This run uses the ASAP7 PDK with modified .lib files. The gates' delay, capacitance and power values were changed, so the results differ from those of the original ASAP7. The other PDK files (.lef, .gds, wire RC) are unchanged.

[src/rtl/fifo_uart_tx_pkg.sv]
// Shared types and constants for the FIFO-draining UART transmitter.
package fifo_uart_tx_pkg;

  // Transmitter sequencing: pop a word, wait for the registered FIFO data,
  // then shift out start, data and stop bits.
  typedef enum logic [2:0] {
    IDLE  = 3'd0,
    POP   = 3'd1,
    LOAD  = 3'd2,
    START = 3'd3,
    DATA  = 3'd4,
    STOP  = 3'd5
  } tx_state_e;

  // Level of the serial line when no frame is in progress (mark state).
  localparam logic TX_IDLE_LEVEL = 1'b1;

endpackage

[src/rtl/fifo_uart_tx_baud_tick.sv]
// Bit-period timer: counts 0..BAUD_DIV-1 and flags the last cycle of each
// serial bit. A synchronous clear holds the count at zero so that the first
// bit of a frame always gets a full period.
module fifo_uart_tx_baud_tick #(
  parameter int BAUD_DIV = 868
) (
  input  logic clk,
  input  logic rst_n,
  input  logic clr,
  output logic tick
);

  localparam int CW = (BAUD_DIV > 1) ? $clog2(BAUD_DIV) : 1;
  localparam logic [CW-1:0] LAST = CW'(BAUD_DIV - 1);

  logic [CW-1:0] count;

  // Period counter: restarts on clear or after its terminal value.
  always_ff @(posedge clk or negedge rst_n) begin
    if (!rst_n) begin
      count <= '0;
    end else if (clr || (count == LAST)) begin
      count <= '0;
    end else begin
      count <= count + 1'b1;
    end
  end

  // Tick marks the final cycle of a bit period; suppressed while cleared.
  assign tick = !clr && (count == LAST);

endmodule

[src/rtl/fifo_uart_tx.sv]
// FIFO read-side consumer that serialises each popped word onto a UART line
// (start bit, LSB-first data, STOP_BITS stop bits). All outputs are registered.
// Read handshake: fifo_read is a single-cycle strobe issued only from IDLE
// while fifo_empty is low; the FIFO presents the word on fifo_data in the
// following cycle (LOAD), where it is captured.
module fifo_uart_tx
  import fifo_uart_tx_pkg::*;
#(
  parameter int DATA_WIDTH = 8,
  parameter int BAUD_DIV   = 868,
  parameter int STOP_BITS  = 1
) (
  input  logic                  clk,
  input  logic                  rst_n,
  input  logic                  enable,
  input  logic                  fifo_empty,
  output logic                  fifo_read,
  input  logic [DATA_WIDTH-1:0] fifo_data,
  output logic                  tx,
  output logic                  busy,
  output logic                  byte_done
);

  localparam int IW = $clog2(DATA_WIDTH) + 1;
  localparam logic [IW-1:0] LAST_BIT  = IW'(DATA_WIDTH - 1);
  localparam logic [IW-1:0] LAST_STOP = IW'(STOP_BITS - 1);

  tx_state_e             state, state_d;
  logic                  tx_d, fifo_read_d, busy_d, byte_done_d;
  logic [DATA_WIDTH-1:0] shift, shift_d;
  logic [IW-1:0]         bit_idx, bit_idx_d;
  logic                  timer_clr;
  logic                  tick;

  // The bit timer only runs while a frame is on the line.
  assign timer_clr = (state == IDLE) || (state == POP) || (state == LOAD);

  fifo_uart_tx_baud_tick #(
    .BAUD_DIV(BAUD_DIV)
  ) u_baud_tick (
    .clk  (clk),
    .rst_n(rst_n),
    .clr  (timer_clr),
    .tick (tick)
  );

  // State and registered outputs; reset forces the line to mark immediately.
  always_ff @(posedge clk or negedge rst_n) begin
    if (!rst_n) begin
      state     <= IDLE;
      tx        <= TX_IDLE_LEVEL;
      fifo_read <= 1'b0;
      busy      <= 1'b0;
      byte_done <= 1'b0;
      shift     <= '0;
      bit_idx   <= '0;
    end else begin
      state     <= state_d;
      tx        <= tx_d;
      fifo_read <= fifo_read_d;
      busy      <= busy_d;
      byte_done <= byte_done_d;
      shift     <= shift_d;
      bit_idx   <= bit_idx_d;
    end
  end

  // Next-state and next-output logic; strobes default low every cycle.
  always_comb begin
    state_d     = state;
    tx_d        = tx;
    fifo_read_d = 1'b0;
    busy_d      = busy;
    byte_done_d = 1'b0;
    shift_d     = shift;
    bit_idx_d   = bit_idx;
    case (state)
      IDLE: begin
        tx_d   = TX_IDLE_LEVEL;
        busy_d = 1'b0;
        if (enable && !fifo_empty) begin
          fifo_read_d = 1'b1;
          state_d     = POP;
        end
      end
      POP: begin
        busy_d  = 1'b1;
        state_d = LOAD;
      end
      LOAD: begin
        shift_d = fifo_data;
        tx_d    = ~TX_IDLE_LEVEL;
        state_d = START;
      end
      START: begin
        if (tick) begin
          tx_d      = shift[0];
          bit_idx_d = '0;
          state_d   = DATA;
        end
      end
      DATA: begin
        if (tick) begin
          if (bit_idx == LAST_BIT) begin
            tx_d      = TX_IDLE_LEVEL;
            bit_idx_d = '0;
            state_d   = STOP;
          end else begin
            shift_d   = shift >> 1;
            tx_d      = shift[1];
            bit_idx_d = bit_idx + 1'b1;
          end
        end
      end
      STOP: begin
        if (tick) begin
          if (bit_idx == LAST_STOP) begin
            byte_done_d = 1'b1;
            busy_d      = 1'b0;
            bit_idx_d   = '0;
            state_d     = IDLE;
          end else begin
            bit_idx_d = bit_idx + 1'b1;
          end
        end
      end
      default: begin
        state_d = IDLE;
      end
    endcase
  end

endmodule
[config.mk]
export PLATFORM = asap7
export DESIGN_NAME = fifo_uart_tx
export DESIGN_NICKNAME = d
export VERILOG_FILES = /design/src/rtl/fifo_uart_tx_pkg.sv /design/src/rtl/fifo_uart_tx_baud_tick.sv /design/src/rtl/fifo_uart_tx.sv
export SDC_FILE = /design/constraint.sdc
export NUM_CORES = 1
export LEC_CHECK = 0
export BUFFER_PORTS_ARGS = -buffer_cell BUFx2_ASAP7_75t_R
export CAP_MARGIN = 30
export CORE_ASPECT_RATIO = 1.2
export CORE_MARGIN = 1.2
export CORE_UTILIZATION = 64
export CORNER = TC
export DETAILED_ROUTE_END_ITERATION = 12
export GPL_ROUTABILITY_DRIVEN = 0
export PLACE_DENSITY_LB_ADDON = 0.2
export SLEW_MARGIN = 20
export SYNTH_ARGS = -nofsm -noshare
export SYNTH_HDL_FRONTEND = slang
export SYNTH_SLANG_ARGS = --single-unit
export TC_NLDM_LIB_FILES = /design/modified/asap7sc7p5t_AO_RVT_TT_nldm_211120.lib /design/modified/asap7sc7p5t_INVBUF_RVT_TT_nldm_220122.lib /design/modified/asap7sc7p5t_OA_RVT_TT_nldm_211120.lib /design/modified/asap7sc7p5t_SIMPLE_RVT_TT_nldm_211120.lib /design/modified/asap7sc7p5t_SEQ_RVT_TT_nldm_220123.lib
[constraint.sdc]
# times in ps, capacitances in fF
create_clock -name clk -period 580 [get_ports clk]
set_clock_uncertainty 15 [all_clocks]
set_input_delay 29 -clock clk [delete_from_list [all_inputs] [get_ports clk]]
set_output_delay 29 -clock clk [all_outputs]
set_load 1 [all_outputs]
[asap7_excerpts/config.mk]
# From asap7/config.mk (excerpt)
# The design's config.mk overrides what is set with ?=.
export DONT_USE_CELLS          = *x1p*_ASAP7* *xp*_ASAP7*
export DONT_USE_CELLS          += SDF* ICG*
export MIN_ROUTING_LAYER       ?= M2
export MIN_CLK_ROUTING_LAYER   ?= M4
export MAX_ROUTING_LAYER       ?= M7
[asap7_excerpts/tech.lef]
# From asap7/lef/asap7_tech_1x_201209.lef (excerpt)
LAYER M1
  TYPE ROUTING ;
  DIRECTION VERTICAL ;
  PITCH 0.036 ;
  WIDTH 0.018 ;
END M1
LAYER M2
  TYPE ROUTING ;
  DIRECTION HORIZONTAL ;
  WIDTH 0.018 ;
  PITCH 0.045 0.036 ;
END M2
LAYER M3
  TYPE ROUTING ;
  DIRECTION VERTICAL ;
  PITCH 0.036 ;
  WIDTH 0.018 ;
END M3
LAYER M4
  TYPE ROUTING ;
  DIRECTION HORIZONTAL ;
  PITCH 0.048 ;
  WIDTH 0.024 ;
END M4
LAYER M5
  TYPE ROUTING ;
  DIRECTION VERTICAL ;
  PITCH 0.048 ;
  WIDTH 0.024 ;
END M5
LAYER M6
  TYPE ROUTING ;
  DIRECTION HORIZONTAL ;
  PITCH 0.064 ;
  WIDTH 0.032 ;
END M6
LAYER M7
  TYPE ROUTING ;
  DIRECTION VERTICAL ;
  PITCH 0.064 ;
  WIDTH 0.032 ;
  TYPE ROUTING ;
  DIRECTION VERTICAL ;
END M7
# From asap7/lef/asap7sc7p5t_28_R_1x_220121a.lef (excerpt)
SITE asap7sc7p5t
  CLASS CORE ;
  SIZE 0.054 BY 0.270 ;
END asap7sc7p5t
[asap7_excerpts/setRC.tcl]
# From asap7/setRC.tcl (excerpt)
# kohm/um and fF/um, for estimates until the routed wires are extracted.
set_layer_rc -layer M2 -resistance 4.62311E-02 -capacitance 1.84542E-01
set_layer_rc -layer M3 -resistance 3.63251E-02 -capacitance 1.53955E-01
set_layer_rc -layer M4 -resistance 2.03083E-02 -capacitance 1.89434E-01
set_layer_rc -layer M5 -resistance 1.93005E-02 -capacitance 1.71593E-01
set_layer_rc -layer M6 -resistance 1.18619E-02 -capacitance 1.76146E-01
set_layer_rc -layer M7 -resistance 1.25311E-02 -capacitance 1.47030E-01
set_wire_rc -signal -resistance 3.23151E-02 -capacitance 1.73323E-01
set_wire_rc -clock -resistance 5.13971E-02 -capacitance 1.44549E-01
[asap7_excerpts/modified/cells.lib]
/* modified .lib: these are not the original PDK's values */
/* Excerpt of the modified library that the flow read. It holds, for a selection of cell families,
   the type with the most instances after synthesis of run 1. It also covers part of the worst setup
   path after synthesis of run 1. Delay tables are given for some arcs of that path, cut to the rows
   and columns near its slews and loads. Where several tables fit an arc's edges, the slowest sets
   its delay; tables that set no delay on this path are left out. Further tables are examples, with
   their first few index points only. All files have the units and conditions of the first.
   Everything else is left out. */
/* /design/modified/asap7sc7p5t_AO_RVT_TT_nldm_211120.lib (modified) */
library (asap7sc7p5t_AO_RVT_TT_nldm_211120) {
  delay_model : table_lookup;
  capacitive_load_unit (1,ff);
  leakage_power_unit : "1pW";
  time_unit : "1ps";
  voltage_unit : "1V";
  input_threshold_pct_fall : 50;
  input_threshold_pct_rise : 50;
  nom_voltage : 0.7;
  output_threshold_pct_fall : 50;
  output_threshold_pct_rise : 50;
  slew_lower_threshold_pct_fall : 10;
  slew_lower_threshold_pct_rise : 10;
  slew_upper_threshold_pct_fall : 90;
  slew_upper_threshold_pct_rise : 90;
  lu_table_template (delay_template_7x7_x1) {
    variable_1 : input_net_transition;
    variable_2 : total_output_net_capacitance;
  }
  cell (AO21x2_ASAP7_75t_R) {
    area : 0.10206;
    pin (Y) {
      direction : output;
      function : "(A1 * A2) + (B)";
      max_capacitance : 92.16;
      timing () {
        related_pin : "A2";
        timing_sense : positive_unate;
        timing_type : combinational;
        cell_rise (delay_template_7x7_x1) {
          index_1 ("10, 20, 40");
          index_2 ("1.44, 2.88, 5.76");
          values ( \
            "19.2306, 22.451, 28.0446", \
            "21.8898, 25.1587, 30.7351", \
            "26.602, 29.8667, 35.4823" \
          );
        }
      }
    }
    pin (A1) {
      direction : input;
      capacitance : 0.433944;
    }
    pin (A2) {
      direction : input;
      capacitance : 0.446004;
    }
    pin (B) {
      direction : input;
      capacitance : 0.446508;
    }
  }
  cell (AO32x1_ASAP7_75t_R) {
    area : 0.11664;
    pin (Y) {
      direction : output;
      function : "(A1 * A2 * A3) + (B1 * B2)";
      max_capacitance : 46.08;
      timing () {
        related_pin : "A2";
        timing_sense : positive_unate;
        timing_type : combinational;
        when : "(A1 * A3 * B1 * !B2)";
        cell_fall (delay_template_7x7_x1) {
          index_1 ("10, 20, 40");
          index_2 ("0.72, 1.44, 2.88");
          values ( \
            "25.7532, 28.7519, 33.7762", \
            "28.0254, 31.0362, 36.0507", \
            "32.4759, 35.4942, 40.5267" \
          );
        }
      }
    }
    pin (A1) {
      direction : input;
      capacitance : 0.391871;
    }
    pin (A2) {
      direction : input;
      capacitance : 0.32516;
    }
    pin (A3) {
      direction : input;
      capacitance : 0.362955;
    }
    pin (B1) {
      direction : input;
      capacitance : 0.34558;
    }
    pin (B2) {
      direction : input;
      capacitance : 0.312884;
    }
  }
  cell (AOI22x1_ASAP7_75t_R) {
    area : 0.1458;
    leakage_power () {
      value : 158.708;
    }
    pin (Y) {
      direction : output;
      function : "(!A1 * !B1) + (!A1 * !B2) + (!A2 * !B1) + (!A2 * !B2)";
      max_capacitance : 46.08;
    }
    pin (A1) {
      direction : input;
      capacitance : 0.835575;
    }
    pin (A2) {
      direction : input;
      capacitance : 0.940267;
    }
    pin (B1) {
      direction : input;
      capacitance : 0.762415;
    }
    pin (B2) {
      direction : input;
      capacitance : 0.874653;
    }
  }
}
/* /design/modified/asap7sc7p5t_INVBUF_RVT_TT_nldm_220122.lib (modified) */
library (asap7sc7p5t_INVBUF_RVT_TT_nldm_211120) {
  lu_table_template (delay_template_7x7_x1) {
    variable_1 : input_net_transition;
    variable_2 : total_output_net_capacitance;
  }
  cell (BUFx2_ASAP7_75t_R) {
    area : 0.0729;
    leakage_power () {
      value : 90.0412;
    }
    pin (Y) {
      direction : output;
      function : "A";
      max_capacitance : 92.16;
    }
    pin (A) {
      direction : input;
      capacitance : 0.432766;
    }
  }
  cell (BUFx6f_ASAP7_75t_R) {
    area : 0.1458;
    pin (Y) {
      direction : output;
      function : "A";
      max_capacitance : 184.32;
      timing () {
        related_pin : "A";
        timing_sense : positive_unate;
        timing_type : combinational;
        cell_fall (delay_template_7x7_x1) {
          index_1 ("10, 20");
          index_2 ("2.88, 5.76, 11.52");
          values ( \
            "16.9784, 19.1388, 22.7555", \
            "20.41, 22.5397, 26.1568" \
          );
        }
      }
    }
    pin (A) {
      direction : input;
      capacitance : 0.974325;
    }
  }
  cell (INVx1_ASAP7_75t_R) {
    area : 0.04374;
    leakage_power () {
      value : 59.3442;
    }
    pin (Y) {
      direction : output;
      function : "!A";
      max_capacitance : 46.08;
      timing () {
        related_pin : "A";
        timing_sense : negative_unate;
        timing_type : combinational;
        cell_rise (delay_template_7x7_x1) {
          index_1 ("5, 10");
          index_2 ("0.72, 1.44, 2.88");
          values ( \
            "6.56179, 9.34919, 14.7967", \
            "8.26439, 11.0351, 16.4473" \
          );
        }
      }
    }
    pin (A) {
      direction : input;
      capacitance : 0.638526;
    }
  }
}
/* /design/modified/asap7sc7p5t_OA_RVT_TT_nldm_211120.lib (modified) */
library (asap7sc7p5t_OA_RVT_TT_nldm_211120) {
  lu_table_template (delay_template_7x7_x1) {
    variable_1 : input_net_transition;
    variable_2 : total_output_net_capacitance;
  }
  power_lut_template (power_template_7x7_x1) {
    variable_1 : input_transition_time;
    variable_2 : total_output_net_capacitance;
  }
  cell (OA211x2_ASAP7_75t_R) {
    area : 0.11664;
    leakage_power () {
      value : 188.551;
    }
    pin (Y) {
      direction : output;
      function : "(A1 * B * C) + (A2 * B * C)";
      max_capacitance : 92.16;
      timing () {
        related_pin : "A1";
        timing_sense : positive_unate;
        timing_type : combinational;
        cell_rise (delay_template_7x7_x1) {
          index_1 ("5, 10, 20");
          index_2 ("1.44, 2.88, 5.76");
          values ( \
            "19.2764, 22.3442, 27.4661", \
            "20.3089, 23.3804, 28.4963", \
            "22.5767, 25.6372, 30.738" \
          );
        }
      }
      internal_power () {
        related_pin : "C";
        when : "(!A1 * A2 * B)";
        rise_power (power_template_7x7_x1) {
          index_1 ("5, 10, 20");
          index_2 ("1.44, 2.88, 5.76");
          values ( \
            "0.202521, 0.209173, 0.217672", \
            "0.200399, 0.207201, 0.216285", \
            "0.198889, 0.205169, 0.213706" \
          );
        }
      }
    }
    pin (A1) {
      direction : input;
      capacitance : 0.517378;
    }
    pin (A2) {
      direction : input;
      capacitance : 0.547922;
    }
    pin (B) {
      direction : input;
      capacitance : 0.417441;
    }
    pin (C) {
      direction : input;
      capacitance : 0.428721;
    }
  }
}
/* /design/modified/asap7sc7p5t_SIMPLE_RVT_TT_nldm_211120.lib (modified) */
library (asap7sc7p5t_SIMPLE_RVT_TT_nldm_211120) {
  lu_table_template (delay_template_7x7_x1) {
    variable_1 : input_net_transition;
    variable_2 : total_output_net_capacitance;
  }
  power_lut_template (power_template_7x7_x1) {
    variable_1 : input_transition_time;
    variable_2 : total_output_net_capacitance;
  }
  cell (AND3x1_ASAP7_75t_R) {
    area : 0.08748;
    leakage_power () {
      value : 78.5928;
    }
    pin (Y) {
      direction : output;
      function : "(A * B * C)";
      max_capacitance : 46.08;
      timing () {
        related_pin : "A";
        timing_sense : positive_unate;
        timing_type : combinational;
        cell_rise (delay_template_7x7_x1) {
          index_1 ("5, 10, 20");
          index_2 ("0.72, 1.44");
          values ( \
            "15.1132, 17.7231", \
            "16.0073, 18.6498", \
            "17.9849, 20.5514" \
          );
        }
      }
    }
    pin (A) {
      direction : input;
      capacitance : 0.518984;
    }
    pin (B) {
      direction : input;
      capacitance : 0.486653;
    }
    pin (C) {
      direction : input;
      capacitance : 0.486015;
    }
  }
  cell (NAND2x1_ASAP7_75t_R) {
    area : 0.08748;
    leakage_power () {
      value : 117.694;
    }
    pin (Y) {
      direction : output;
      function : "(!A) + (!B)";
      max_capacitance : 46.08;
      internal_power () {
        related_pin : "B";
        rise_power (power_template_7x7_x1) {
          index_1 ("5, 10");
          index_2 ("0.72, 1.44");
          values ( \
            "0.153177, 0.15927", \
            "0.147151, 0.151925" \
          );
        }
      }
    }
    pin (A) {
      direction : input;
      capacitance : 1.0793;
    }
    pin (B) {
      direction : input;
      capacitance : 1.07946;
    }
  }
  cell (NAND2x2_ASAP7_75t_R) {
    area : 0.1458;
    pin (Y) {
      direction : output;
      function : "(!A) + (!B)";
      max_capacitance : 92.16;
      timing () {
        related_pin : "B";
        timing_sense : negative_unate;
        timing_type : combinational;
        cell_rise (delay_template_7x7_x1) {
          index_1 ("10, 20");
          index_2 ("5.76, 11.52, 23.04");
          values ( \
            "14.0324, 22.4983, 39.2076", \
            "16.645, 25.0741, 41.8869" \
          );
        }
      }
    }
    pin (A) {
      direction : input;
      capacitance : 2.09503;
    }
    pin (B) {
      direction : input;
      capacitance : 2.22308;
    }
  }
  cell (NOR2x1_ASAP7_75t_R) {
    area : 0.08748;
    leakage_power () {
      value : 61.5471;
    }
    pin (Y) {
      direction : output;
      function : "(!A * !B)";
      max_capacitance : 46.08;
      timing () {
        related_pin : "A";
        timing_sense : negative_unate;
        timing_type : combinational;
        cell_rise (delay_template_7x7_x1) {
          index_1 ("5, 10, 20");
          index_2 ("0.72, 1.44, 2.88");
          values ( \
            "9.78094, 12.7377, 18.5626", \
            "11.3655, 14.3456, 20.2008", \
            "13.8814, 17.1975, 23.0841" \
          );
        }
      }
    }
    pin (A) {
      direction : input;
      capacitance : 0.921251;
    }
    pin (B) {
      direction : input;
      capacitance : 0.935806;
    }
  }
  cell (OR3x1_ASAP7_75t_R) {
    area : 0.08748;
    leakage_power () {
      value : 124.471;
    }
    pin (Y) {
      direction : output;
      function : "(A) + (B) + (C)";
      max_capacitance : 46.08;
    }
    pin (A) {
      direction : input;
      capacitance : 0.644745;
    }
    pin (B) {
      direction : input;
      capacitance : 0.602838;
    }
    pin (C) {
      direction : input;
      capacitance : 0.603149;
    }
  }
  cell (OR4x1_ASAP7_75t_R) {
    area : 0.10206;
    pin (Y) {
      direction : output;
      function : "(A) + (B) + (C) + (D)";
      max_capacitance : 46.08;
      timing () {
        related_pin : "D";
        timing_sense : positive_unate;
        timing_type : combinational;
        cell_fall (delay_template_7x7_x1) {
          index_1 ("5, 10");
          index_2 ("1.44, 2.88");
          values ( \
            "27.7065, 32.1937", \
            "28.3851, 32.8717" \
          );
        }
      }
    }
    pin (A) {
      direction : input;
      capacitance : 0.649831;
    }
    pin (B) {
      direction : input;
      capacitance : 0.601522;
    }
    pin (C) {
      direction : input;
      capacitance : 0.597077;
    }
    pin (D) {
      direction : input;
      capacitance : 0.618283;
    }
  }
  cell (TIEHIx1_ASAP7_75t_R) {
    area : 0.04374;
    leakage_power () {
      value : 1.03466;
    }
    pin (H) {
      direction : output;
      function : "1";
    }
  }
  cell (XNOR2x1_ASAP7_75t_R) {
    area : 0.17496;
    leakage_power () {
      value : 297.405;
    }
    pin (Y) {
      direction : output;
      function : "(A * B) + (!A * !B)";
      max_capacitance : 46.08;
      timing () {
        related_pin : "A";
        timing_sense : positive_unate;
        timing_type : combinational;
        when : "B";
        cell_rise (delay_template_7x7_x1) {
          index_1 ("5, 10, 20");
          index_2 ("0.72, 1.44, 2.88");
          values ( \
            "12.5798, 13.9979, 16.2608", \
            "13.5167, 14.8724, 17.1873", \
            "15.5597, 16.9087, 19.2507" \
          );
        }
      }
    }
    pin (A) {
      direction : input;
      capacitance : 1.32202;
    }
    pin (B) {
      direction : input;
      capacitance : 1.31922;
    }
  }
}
/* /design/modified/asap7sc7p5t_SEQ_RVT_TT_nldm_220123.lib (modified) */
library (asap7sc7p5t_SEQ_RVT_TT_nldm_220123) {
  lu_table_template (delay_template_7x7) {
    variable_1 : input_net_transition;
    variable_2 : total_output_net_capacitance;
  }
  power_lut_template (passive_power_template_7x1) {
    variable_1 : input_transition_time;
  }
  cell (DFFASRHQNx1_ASAP7_75t_R) {
    area : 0.37908;
    leakage_power () {
      value : 320.296;
    }
    pin (QN) {
      direction : output;
      function : "IQN";
      max_capacitance : 46.08;
      timing () {
        related_pin : "CLK";
        timing_sense : non_unate;
        timing_type : rising_edge;
        cell_fall (delay_template_7x7) {
          index_1 ("5, 10");
          index_2 ("0.72, 1.44");
          values ( \
            "28.2508, 31.3918", \
            "29.175, 32.3233" \
          );
        }
      }
    }
    pin (CLK) {
      direction : input;
      capacitance : 0.453641;
      internal_power () {
        when : "(!D * !RESETN * !SETN * !QN)";
        rise_power (passive_power_template_7x1) {
          index_1 ("5, 10, 20");
          values ( \
            "0.240313, 0.237697, 0.233305" \
          );
        }
      }
    }
    pin (D) {
      direction : input;
      capacitance : 0.550445;
    }
    pin (RESETN) {
      direction : input;
      capacitance : 0.724994;
    }
    pin (SETN) {
      direction : input;
      capacitance : 1.05786;
    }
    ff (IQN,IQNN) {
      clear : "!SETN";
      clocked_on : "CLK";
      next_state : "!D";
      preset : "!RESETN";
    }
  }
}
# results with the modified .lib
# == Word level (Yosys, flattened, before mapping) ==
# Cells that the tools add are included.
# op_classes
n_addsub,2
eq_ne,14
n_mux,29
n_reduce_logical,18
# op_table
op,count
$mux W4,5
$mux W3,6
$pmux W3 S6,1
$mux W8,2
$pmux W8 S2,1
$ne A2 B2 Y1 const B,6
$pmux W4 S3,1
$add A10 B1 Y10 const B,1
$eq A10 B10 Y1 const B,1
$mux W1,10
$mux W10,1
$reduce_and A3 Y1,3
$eq A3 B2 Y1 const B,2
$eq A3 B3 Y1 const B,2
$reduce_and A6 Y1,1
$reduce_bool A3 Y1,2
$add A4 B1 Y4 const B,1
$eq A4 B3 Y1 const B,1
$logic_not A4 Y1,1
$pmux W1 S4,1
$reduce_and A4 Y1,1
$reduce_bool A4 Y1,1
$eq A3 B1 Y1 const B,1
$logic_not A3 Y1,1
6 further kinds,10
# totals
ff_bits,29
in_bits,12
out_inout_bits,4
elab_cells,71

# == Longest topological paths before layout ==
# Gate-level depths: netlist of run 1.
# depth
depth_word,7
depth_mapped,7
ltp_nobuf,5

# == By module ==
# A second synthesis of run 1 with hierarchy kept.
# hier_totals
hier_cells,179
area_unflattened_um2,25.807
# by_module_without_submodules
module,instances,cells_each,area_each_um2,seq_area_each_um2
fifo_uart_tx,1,134,18.677,7.203
fifo_uart_tx_baud_tick,1,45,7.130,3.791

# == Worst setup path after synthesis of run 1 ==
# OpenSTA, ideal clock, no wires.
# synth_path
path_kind,reg2reg
startpoint,register bit_idx[0]
endpoint,register shift[7]
setup_time_ps,10.1
arrival_time_ps,165.1
required_ps,554.9
slack_ps,389.9
path_stages_with_launch,7
n_path_buf,2
synth_period_minus_slack_ps,190.1
cell_sequence,DFFASRHQNx1 -> BUFx6f -> OR4x1 -> AO32x1 -> BUFx6f -> NAND2x2 -> AO21x2
# synth_between
elab_chain_cells,3
# synth_lines
item,line_no,rtl
from (decl),fifo_uart_tx.sv:31,"logic [IW-1:0] bit_idx, bit_idx_d;"
from (signal assigned),fifo_uart_tx.sv:64,bit_idx <= bit_idx_d;
$eq A4 B3 Y1,fifo_uart_tx.sv:104,if (bit_idx == LAST_BIT) begin
$ne A2 B2 Y1 (no line),--,
$reduce_and A3 Y1 (no line),--,
to (signal assigned),fifo_uart_tx.sv:63,shift <= shift_d;
to (decl),fifo_uart_tx.sv:30,"logic [DATA_WIDTH-1:0] shift, shift_d;"
# No other way between the ends.
# A chain may end at the register's enable or synchronous reset.

# == Final worst setup path of run 1 ==
# layout_path
startpoint,register state[2]
endpoint,register shift[7]
# layout_between
elab_chain_cells,7
elab_cells_between_ends,13
classes_between,eq/ne (5); mux (1); reduce/logical (7)
# layout_lines
item,line_no,rtl
from (decl),fifo_uart_tx.sv:28,"tx_state_e state, state_d;"
from (signal assigned),fifo_uart_tx.sv:58,state <= state_d;
$eq A3 B1 Y1 / $logic_not A3 Y1 (equally long branches),fifo_uart_tx.sv:36,assign timer_clr = (state == IDLE) || (state == POP) || (state == LOAD);
$logic_or A1 B1 Y1 (2 in series),fifo_uart_tx.sv:36,
$logic_not A1 Y1,fifo_uart_tx_baud_tick.sv:30,assign tick = !clr && (count == LAST);
$logic_and A1 B1 Y1,fifo_uart_tx_baud_tick.sv:30,
$ne A2 B2 Y1 (no line),--,
$reduce_and A3 Y1 (no line),--,
# Several ways; a longest one is shown, not always the timed one.

# == Cells and area after synthesis of run 1, for the excerpt's cell types ==
# synth_cell_usage
cell_type,count,area_um2
DFFASRHQNx1,29,10.993
NAND2x1,21,1.837
INVx1,16,0.700
OA211x2,12,1.400
AND3x1,11,0.962
OR3x1,9,0.787
AOI22x1,7,1.021
BUFx2,6,0.437
BUFx6f,5,0.729
NOR2x1,3,0.262
AO32x1,2,0.233
XNOR2x1,1,0.175
NAND2x2,1,0.146
AO21x2,1,0.102
OR4x1,1,0.102
TIEHIx1,1,0.044
types not in the excerpt (16),47,4.811
all cells,173,24.742

# == Cell delays on the worst setup path before layout of run 1 ==
# OpenSTA, ideal clock, no wires.
# synth_launch
path_kind,reg2reg
launch_clk_at_ps,0.0
# synth_path_arcs
cell_type,pins,edges,in_slew_ps,load_fF,arc_delay_ps,out_arrival_ps
DFFASRHQNx1,CLK -> QN,rise -> fall,0.0,0.97,28.4,28.4
BUFx6f,A -> Y,fall -> fall,12.7,4.36,19.0,47.4
OR4x1,D -> Y,fall -> fall,9.3,1.90,29.7,77.2
AO32x1,A2 -> Y,fall -> fall,15.1,0.97,28.0,105.1
BUFx6f,A -> Y,fall -> fall,12.0,8.35,21.4,126.6
NAND2x2,B -> Y,fall -> rise,13.6,7.03,16.8,143.4
AO21x2,A2 -> Y,rise -> rise,27.7,0.55,21.7,165.1
# synth_capture
arrival_time_ps,165.1
required_ps,554.9
slack_ps,389.9

# results with the modified .lib
==> results of run 1 <==
-- path summary, 6_finish.rpt --
check	end	slack [ps]	cells after the start
max	shift[7]	340	5
min	bit_idx[2]	0.5	1
max reg2reg	shift[7]	340	5
min reg2reg	shift[2]	17	1
max in group asynchronous	tx	513	1
min in group clk	shift[3]	4	4
-- stage by stage --
stage	total power, mW	worst slack (ps)
detailed placement	0.1272	345.6
global placement	0.1250	352.8
CTS	0.1663	344.3
global route	0.1726	334.9
finish	0.1665	340.2
floorplan	0.1265	389.9
-- synth_stat cells --
master       count  share of area [%]
OR3x1            9                3.2
AOI22x1          7                4.1
AOI21x1          2               0.94
OR3x2            1               0.41
OA211x2         12                5.7
NAND2x1         21                7.4
DFFASRHQNx1     29                 44
AND4x1           7                2.9
OAI21x1          6                2.8
AND5x1           2               0.94
AND3x1          11                3.9
OA21x2           3                1.2
AO21x2           1               0.41
BUFx2            6                1.8
XNOR2x1          1               0.71
AO221x1          1               0.59
INVx2            2               0.47
XOR2x2           1               0.65
AO21x1           6                2.1
NOR2x2           1               0.59
INVx1           16                2.8
BUFx4f           2               0.94
OR4x1            1               0.41
NOR2x1           3                1.1
OR5x1            2               0.94
BUFx3            1               0.35
BUFx6f           5                2.9
AND2x2           7                2.5
TIEHIx1          1               0.18
NAND2x2          1               0.59
OR2x2            3                1.1
AO32x1           2               0.94
-- report_power, final --
group	total (mW)	internal, mW	leakage, nW	switching [mW]
Clock	0.0401	0.0199	0.555	0.0201
Sequential	0.0797	0.0617	5.27	0.0180
Combinational	0.0467	0.0274	14.3	0.0193
-- area by class of cell --
cell class / instances / area, um^2 / area share [%]
inverter: 18 / 0.8165 / 2.926
sequential: 29 / 10.99 / 39.39
clock buffer: 7 / 0.6561 / 2.351
timing repair buffer: 18 / 1.312 / 4.702
tie: 29 / 1.268 / 4.545
clock inverter: 1 / 0.05832 / 0.2090
tap: 48 / 1.400 / 5.016
multi-input combinational: 111 / 11.40 / 40.86
-- registers in the layout, indices dropped and copies added (netlist names) --
name	cells
state	3
tx	1
fifo_read	1
shift	8
u_baud_tick.count	10
busy	1
bit_idx	4
byte_done	1
-- critical path, delay by kind of cell, from the launching register on --
family                 cells  cell delay, ps
DFF                        1              63
AOI/OAI and AO/OA          2              78
and+or+nand+nor            2              49
buffers and inverters      1              19
-- cell usage in the layout, fill, tap and decap left out, types with 2 or more instances in the layout --
master	instances
DFFASRHQNx1	29
TIEHIx1	29
BUFx2	23
NAND2x1	21
INVx1	16
OA211x2	12
AND3x1	11
OR3x1	9
AND2x2	7
AND4x1	7
AOI22x1	7
OAI21x1	6
AO21x1	6
INVx2	3
NOR2x1	3
OR2x2	3
OA21x2	3
OR5x1	2
AND5x1	2
AO32x1	2
AOI21x1	2
BUFx6f	2
-- cells by family (layout without fill, tap and decap cells) --
group | count (synthesis) | in the layout | share of synthesized area [%]
AOI/OAI and AO/OA | 40 | 40 | 18.86
xor gates and xnor gates | 2 | 2 | 1.355
DFF | 29 | 29 | 44.43
and+or+nand+nor | 69 | 69 | 25.87
other | 1 | 29 | 0.1768
buffers and inverters | 32 | 44 | 9.311
-- per-layer routing --
metal	GRT usage, %	share of wire, %
M2	14.69	33
M3	15.09	54
M5	1.873	2.7
M6	0	0
M7	0	0
M4	2.060	10
==> reports/metrics.csv, run 1 <==
metric,value,unit
cts_tree,done,
grt_max_degree,30,
worst_slew_pin_slew,119.2,ps
syn2layout_area_growth,12.79,%
insertion_delay,47,ps
route.m4.wl,41,um
end_kind,flop,
slew_headroom,62.76,%
post_cts_resized,0,
num_vias,1688,
hold_viol,0,
fin_crit_sh,41.35,%
yosysWarnings,1,
min_path_type,input port to asynchronous set/reset pin,
rr_startpoint,state[2],
ys_seq_elements,29,
cp-start-kind,flop,
synth_cells,173,
drc_errors,0,
grt_pass1_vias,1639,
rows,24,
dr_wl_m3,217,um
clock-sinks,29,
routed_wl,403,um
overflow,0,
max_freq,4170,MHz
initial_core_util,67.99,%
cts_setup_buffers,0,
status,"finished, final reports clean",
syn-cell-area,24.74,um^2
dpl_cell_area,26.97,um^2
drtPass1Iterations,4,
wire_per_inst,1.544,um
cp_max_fo,18,
final_util,76.68,%
setup_tns,0,ps
viasPerCell,6.467,
diodes,0,
holdBufCountCts,3,
drt-m2-wl,133,um
die_x,8.075,um
ys_seq_area_share,44.43,%
io_pins,16,
root_buffer,BUFx2,
fin_hold_ws,0.5024,ps
antenna_left,0,
drive_above_1_share,27.23,%
rsz0062_at_grt,no,
fin_cells,261,
setup_viol,0,
numPortBuffers,15,
dp_cells,250,
leakagePower,20.12,nW
die_area,74.37,um^2
drt-initial-drc-count,38,
peakVddDrop,3.250,mV
avgSynthCellArea,0.1430,um^2
slowest_delay,63,ps
grt_pass1_wl,705,um
fin_nets,224,
synth.distinct_cells,32,
htree_levels,2,
dpl.hpwl,301.5,um
gr-usage-all-layers,6.995,%
clkTransAtPathRegs,29,ps
slew_violations,0,
cp.arrival,261,ps
die_h,9.210,um
clock_path_buffers,2,
power_density,5967,nW/um^2
crit_slowest_cell,DFFASRHQNx1,
fillers,185,
cts-buffers-inserted,5,
core_area,36.39,um^2
fin_area,27.91,um^2
path_cells,"INVx2, AND5x1, AO32x1, NAND2x2, AO21x2",
crit_required,601,ps
period_minus_slack,239.8,ps
maxCapViolCount,0,
worstSetupStartpoint,state[2],
crit_type,flop to flop,
Power figures use the tool's default switching activity.
==> run 2: changes to the inputs <==
CORE_UTILIZATION = 59   (was 64)
clock period = 235 ps   (was 580 ps; I/O delays follow)
# results with the modified .lib
==> reports/metrics.csv, run 2 (synthesized netlist as in run 1, its figures left out) <==
metric,value,unit
core_area,39.37,um^2
rsz0062_at_grt,no,
drt-initial-drc-count,69,
highest_layer,M5,
crit_type,flop to flop,
cp_max_fo,14,
comb_power_share,31.2,%
drc_errors,0,
p_seq_share,46.7,%
grt_pass1_vias,1660,
num_vias,1768,
die_x,8.311,um
die_area,78.90,um^2
initial_core_util,62.85,%
cp-start-kind,flop,
clock_power_share,22.1,%
drtPass1Iterations,4,
slew_violations,0,
fin_area,28.93,um^2
p_sw,137.6,uW
slew_headroom,62.10,%
dr_wl_m3,241,um
dpl_cell_area,27.29,um^2
cts_tree,done,
maxCapViolCount,0,
drt-m2-wl,137,um
peakVddDrop,6.419,mV
final_common_cell,BUFx2,
root_buffer,BUFx2,
worst_slew_pin_slew,121.3,ps
setup_tns,0,ps
period_minus_slack,199.1,ps
diodes,0,
insertion_delay,46,ps
grt_max_degree,30,
viasPerCell,6.406,
post_cts_resized,0,
syn2layout_area_growth,16.91,%
gr-usage-all-layers,7.230,%
fin_crit_sh,84.71,%
power,406.1,uW
crit_required,254,ps
io_pins,16,
drive_above_1_share,31.42,%
die_h,9.493,um
setup_viol,0,
p_sw_share,33.89,%
cts-buffers-inserted,5,
antenna_left,0,
clkTransAtPathRegs,26,ps
fillers,206,
cp.arrival,218,ps
clock_path_buffers,2,
min_path_type,input port to asynchronous set/reset pin,
leakagePower,20.88,nW
power_density,14040,nW/um^2
status,"finished, final reports clean",
p_int,268.5,uW
fin_nets,238,
htree_levels,2,
layout_common_cells,"34 x BUFx2, 29 x DFFASRHQNx1, 29 x TIEHIx1",
routed_wl,429,um
largest_register,u_baud_tick.count,
dpl.hpwl,311.6,um
largest_register_ffs,10,
route.m4.wl,33,um
clock-sinks,29,
hold_viol,0,
wire_per_inst,1.554,um
fin_hold_ws,0.3158,ps
grt_pass1_wl,733,um
numPortBuffers,15,
overflow,0,
max_freq,5024,MHz
rows,25,
end_kind,flop,
largestRegisters,"u_baud_tick.count x10, shift x8, bit_idx x4",
## run 2: cell types whose count changed in the layout (fill, tap and decap cells not counted)
cell and delta:
BUFx2 +11, BUFx3 +3, BUFx4 +1, BUFx6f -1, INVx2 -1
## run 2: final cells by class
class | count | area (um^2) | area share [%]
tie cells | 29 | 1.268 | 4.385
flip-flops and latches | 29 | 10.99 | 38.00
repair buffers | 32 | 2.377 | 8.216
clock buffers | 7 | 0.6124 | 2.117
inverters | 18 | 0.8165 | 2.823
multi-input cells | 111 | 11.40 | 39.42
well taps | 50 | 1.458 | 5.040
## run 2: power groups by stage
| stage | clock network, mW | registers, mW | logic (mW) |
|---|---|---|---|
| final | 0.0899 | 0.190 | 0.127 |
| after floorplan | 0 | 0.178 | 0.134 |
| after CTS | 0.0902 | 0.189 | 0.126 |
| after global placement | 0 | 0.191 | 0.119 |
| after detailed placement | 0 | 0.192 | 0.122 |
| after global routing | 0.0939 | 0.192 | 0.134 |
## run 2: path summary, 6_finish.rpt
check,startpoint,to,slack (ps),cells after the start
setup / recovery,state[1],shift[0],36,4
hold / removal,rst_n,bit_idx[2],0.3,2
setup reg to reg,state[1],shift[0],36,4
hold reg to reg,shift[2],shift[2],16,1
max in group asynchronous,rst_n,tx,169,2
min in group clk,fifo_data[5],shift[5],5,5
## run 2: worst max-delay path, stage by stage, from the launching register on
cell and delay [ps]:
DFFASRHQNx1 53, INVx2 27, OR3x2 42, OA211x2 31, AOI22x1 13
## run 2: metal layers
metal / up-vias / global-route usage, %
M7: - / 0
M6: 0 / 0
M5: 0 / 2.614
M4: 17 / 2.583
M3: 94 / 15.96
M2: 983 / 13.84
M1: 674 / -
## run 2: stage by stage
step | std cells | utilization [%] | worst slack (ps)
after floorplan | 201 | - | 44.86
final | 276 | 73.48 | 35.94
after global placement | 255 | 69.33 | 45.70
after CTS | 276 | 73.48 | 38.93
after detailed placement | 255 | 69.33 | 40.95
after global routing | 276 | 73.48 | 29.99
## run 2: repair_timing
action | CTS | global route
hold endpoints to repair | 38 | 0
hold buffers | 14 | 0
setup buffers | 0 | 0
==> run 3: changes to the inputs <==
clock period = 200 ps   (was 235 ps; I/O delays follow)
# results with the modified .lib
==> reports/metrics.csv, run 3 (synthesized netlist as in run 1, its figures left out) <==
metric,value,unit
status,"finished, final reports clean",
dpl_cell_area,27.79,um^2
dr_wl_m3,250,um
drc_errors,0,
period_minus_slack,188.5,ps
setup_tns,0,ps
drtPass1Iterations,4,
grt_max_degree,21,
diodes,0,
cp_max_fo,5,
die_h,9.493,um
power_density,16700,nW/um^2
p_int,328.0,uW
viasPerCell,6.389,
worst_slew_pin_slew,85.24,ps
cp-start-kind,flop,
fin_nets,246,
leakagePower,21.79,nW
clock-sinks,29,
final.setup.worst_slack,11.46,ps
slew_violations,0,
route.m4.wl,42,um
comb_power_share,32.5,%
rows,25,
drt-m2-wl,140,um
crit_required,222,ps
p_sw,168.7,uW
layout_common_cells,"37 x BUFx2, 29 x DFFASRHQNx1, 29 x TIEHIx1",
final_common_cell,BUFx2,
hold_viol,0,
fin_area,29.74,um^2
die_area,78.90,um^2
slew_headroom,73.36,%
crit_slowest_cell,DFFASRHQNx1,
rsz0062_at_grt,no,
p_sw_share,33.97,%
insertion_delay,46,ps
io_pins,16,
clock_path_buffers,2,
final_util,75.56,%
gr-usage-all-layers,7.410,%
dpl.hpwl,328.4,um
setup_viol,0,
wire_per_inst,1.565,um
max_freq,5304,MHz
core_area,39.37,um^2
dp_cells,260,
grt_pass1_vias,1709,
cpMostUsedCell,OR3x1,
worstHoldPathCells,5,
htree_levels,2,
fin_crit_sh,94.27,%
cts_tree,done,
clkTransAtPathRegs,28,ps
slowest_delay,46,ps
num_vias,1821,
numPortBuffers,15,
worst_r2r_path_depth,5,
path_cells,"OR5x1, OR3x1, OR3x1, XNOR2x1, AND2x2",
min_path_type,input port to flop,
pre_cts_ws,14.65,ps
crit_type,flop to flop,
syn2layout_area_growth,20.21,%
power,496.8,uW
largest_register,u_baud_tick.count,
antenna_left,0,
end_kind,flop,
fin_cells,285,
fin_hold_ws,1.662,ps
cts_setup_buffers,0,
die_x,8.311,um
cts-buffers-inserted,5,
initial_core_util,62.85,%
largestRegisters,"u_baud_tick.count x10, shift x8, bit_idx x4",
cp.arrival,210,ps
p_seq_share,44.2,%
drive_above_1_share,34.04,%
post_cts_resized,0,
peakVddDrop,9.775,mV
overflow,0,
grt_pass1_wl,756,um
root_buffer,BUFx2,
routed_wl,446,um
maxCapViolCount,0,
clock_power_share,23.3,%
drt-initial-drc-count,67,
largest_register_ffs,10,
-- run 3: power groups by stage --
stage                     Clock (mW)  Sequential, mW  Combinational [mW]
final                          0.116           0.220               0.161
after global routing           0.121           0.223               0.170
after CTS                      0.116           0.220               0.161
after detailed placement           0           0.223               0.155
after global placement             0           0.221               0.151
after floorplan                    0           0.210               0.157
-- run 3: worst paths after layout --
path	startpoint	to	slack, ps
setup / recovery	u_baud_tick.count[1]	u_baud_tick.count[9]	11
hold / removal	fifo_data[4]	shift[4]	2
setup reg to reg	u_baud_tick.count[1]	u_baud_tick.count[9]	11
hold reg to reg	shift[0]	shift[0]	17
max in group asynchronous	rst_n	tx	103
min in group asynchronous	rst_n	shift[5]	13
-- run 3: critical path: cells and delay by family, from the launching register on --
kind / cells / cell delay, ps
XOR/XNOR: 1 / 8
AND/OR/NAND/NOR: 4 / 110
flip-flops: 1 / 46
-- run 3: layout make-up --
cell class / count / area (um^2)
Multi-Input combinational cell: 111 / 11.40
Fill cell: 181 / 9.623
Clock inverter: 1 / 0.05832
Clock buffer: 7 / 0.6561
Tap cell: 50 / 1.458
Inverter: 18 / 0.8165
Sequential cell: 29 / 10.99
Tie cell: 29 / 1.268
Timing Repair Buffer: 40 / 3.091
-- run 3: timing repair --
action	CTS	global route
hold buffers	17	0
endpoints found under the hold margin	29	0
setup endpoints to repair	0	0
-- run 3: routing by layer --
| metal | track usage (%) | part of all wire [%] | vias to the layer above |
|---|---|---|---|
| M1 | - | - | 691 |
| M2 | 15.28 | 31 | 994 |
| M3 | 16.36 | 56 | 119 |
| M4 | 2.161 | 9.4 | 17 |
| M5 | 1.906 | 2.7 | 0 |
| M6 | 0 | 0 | 0 |
| M7 | 0 | 0 | - |
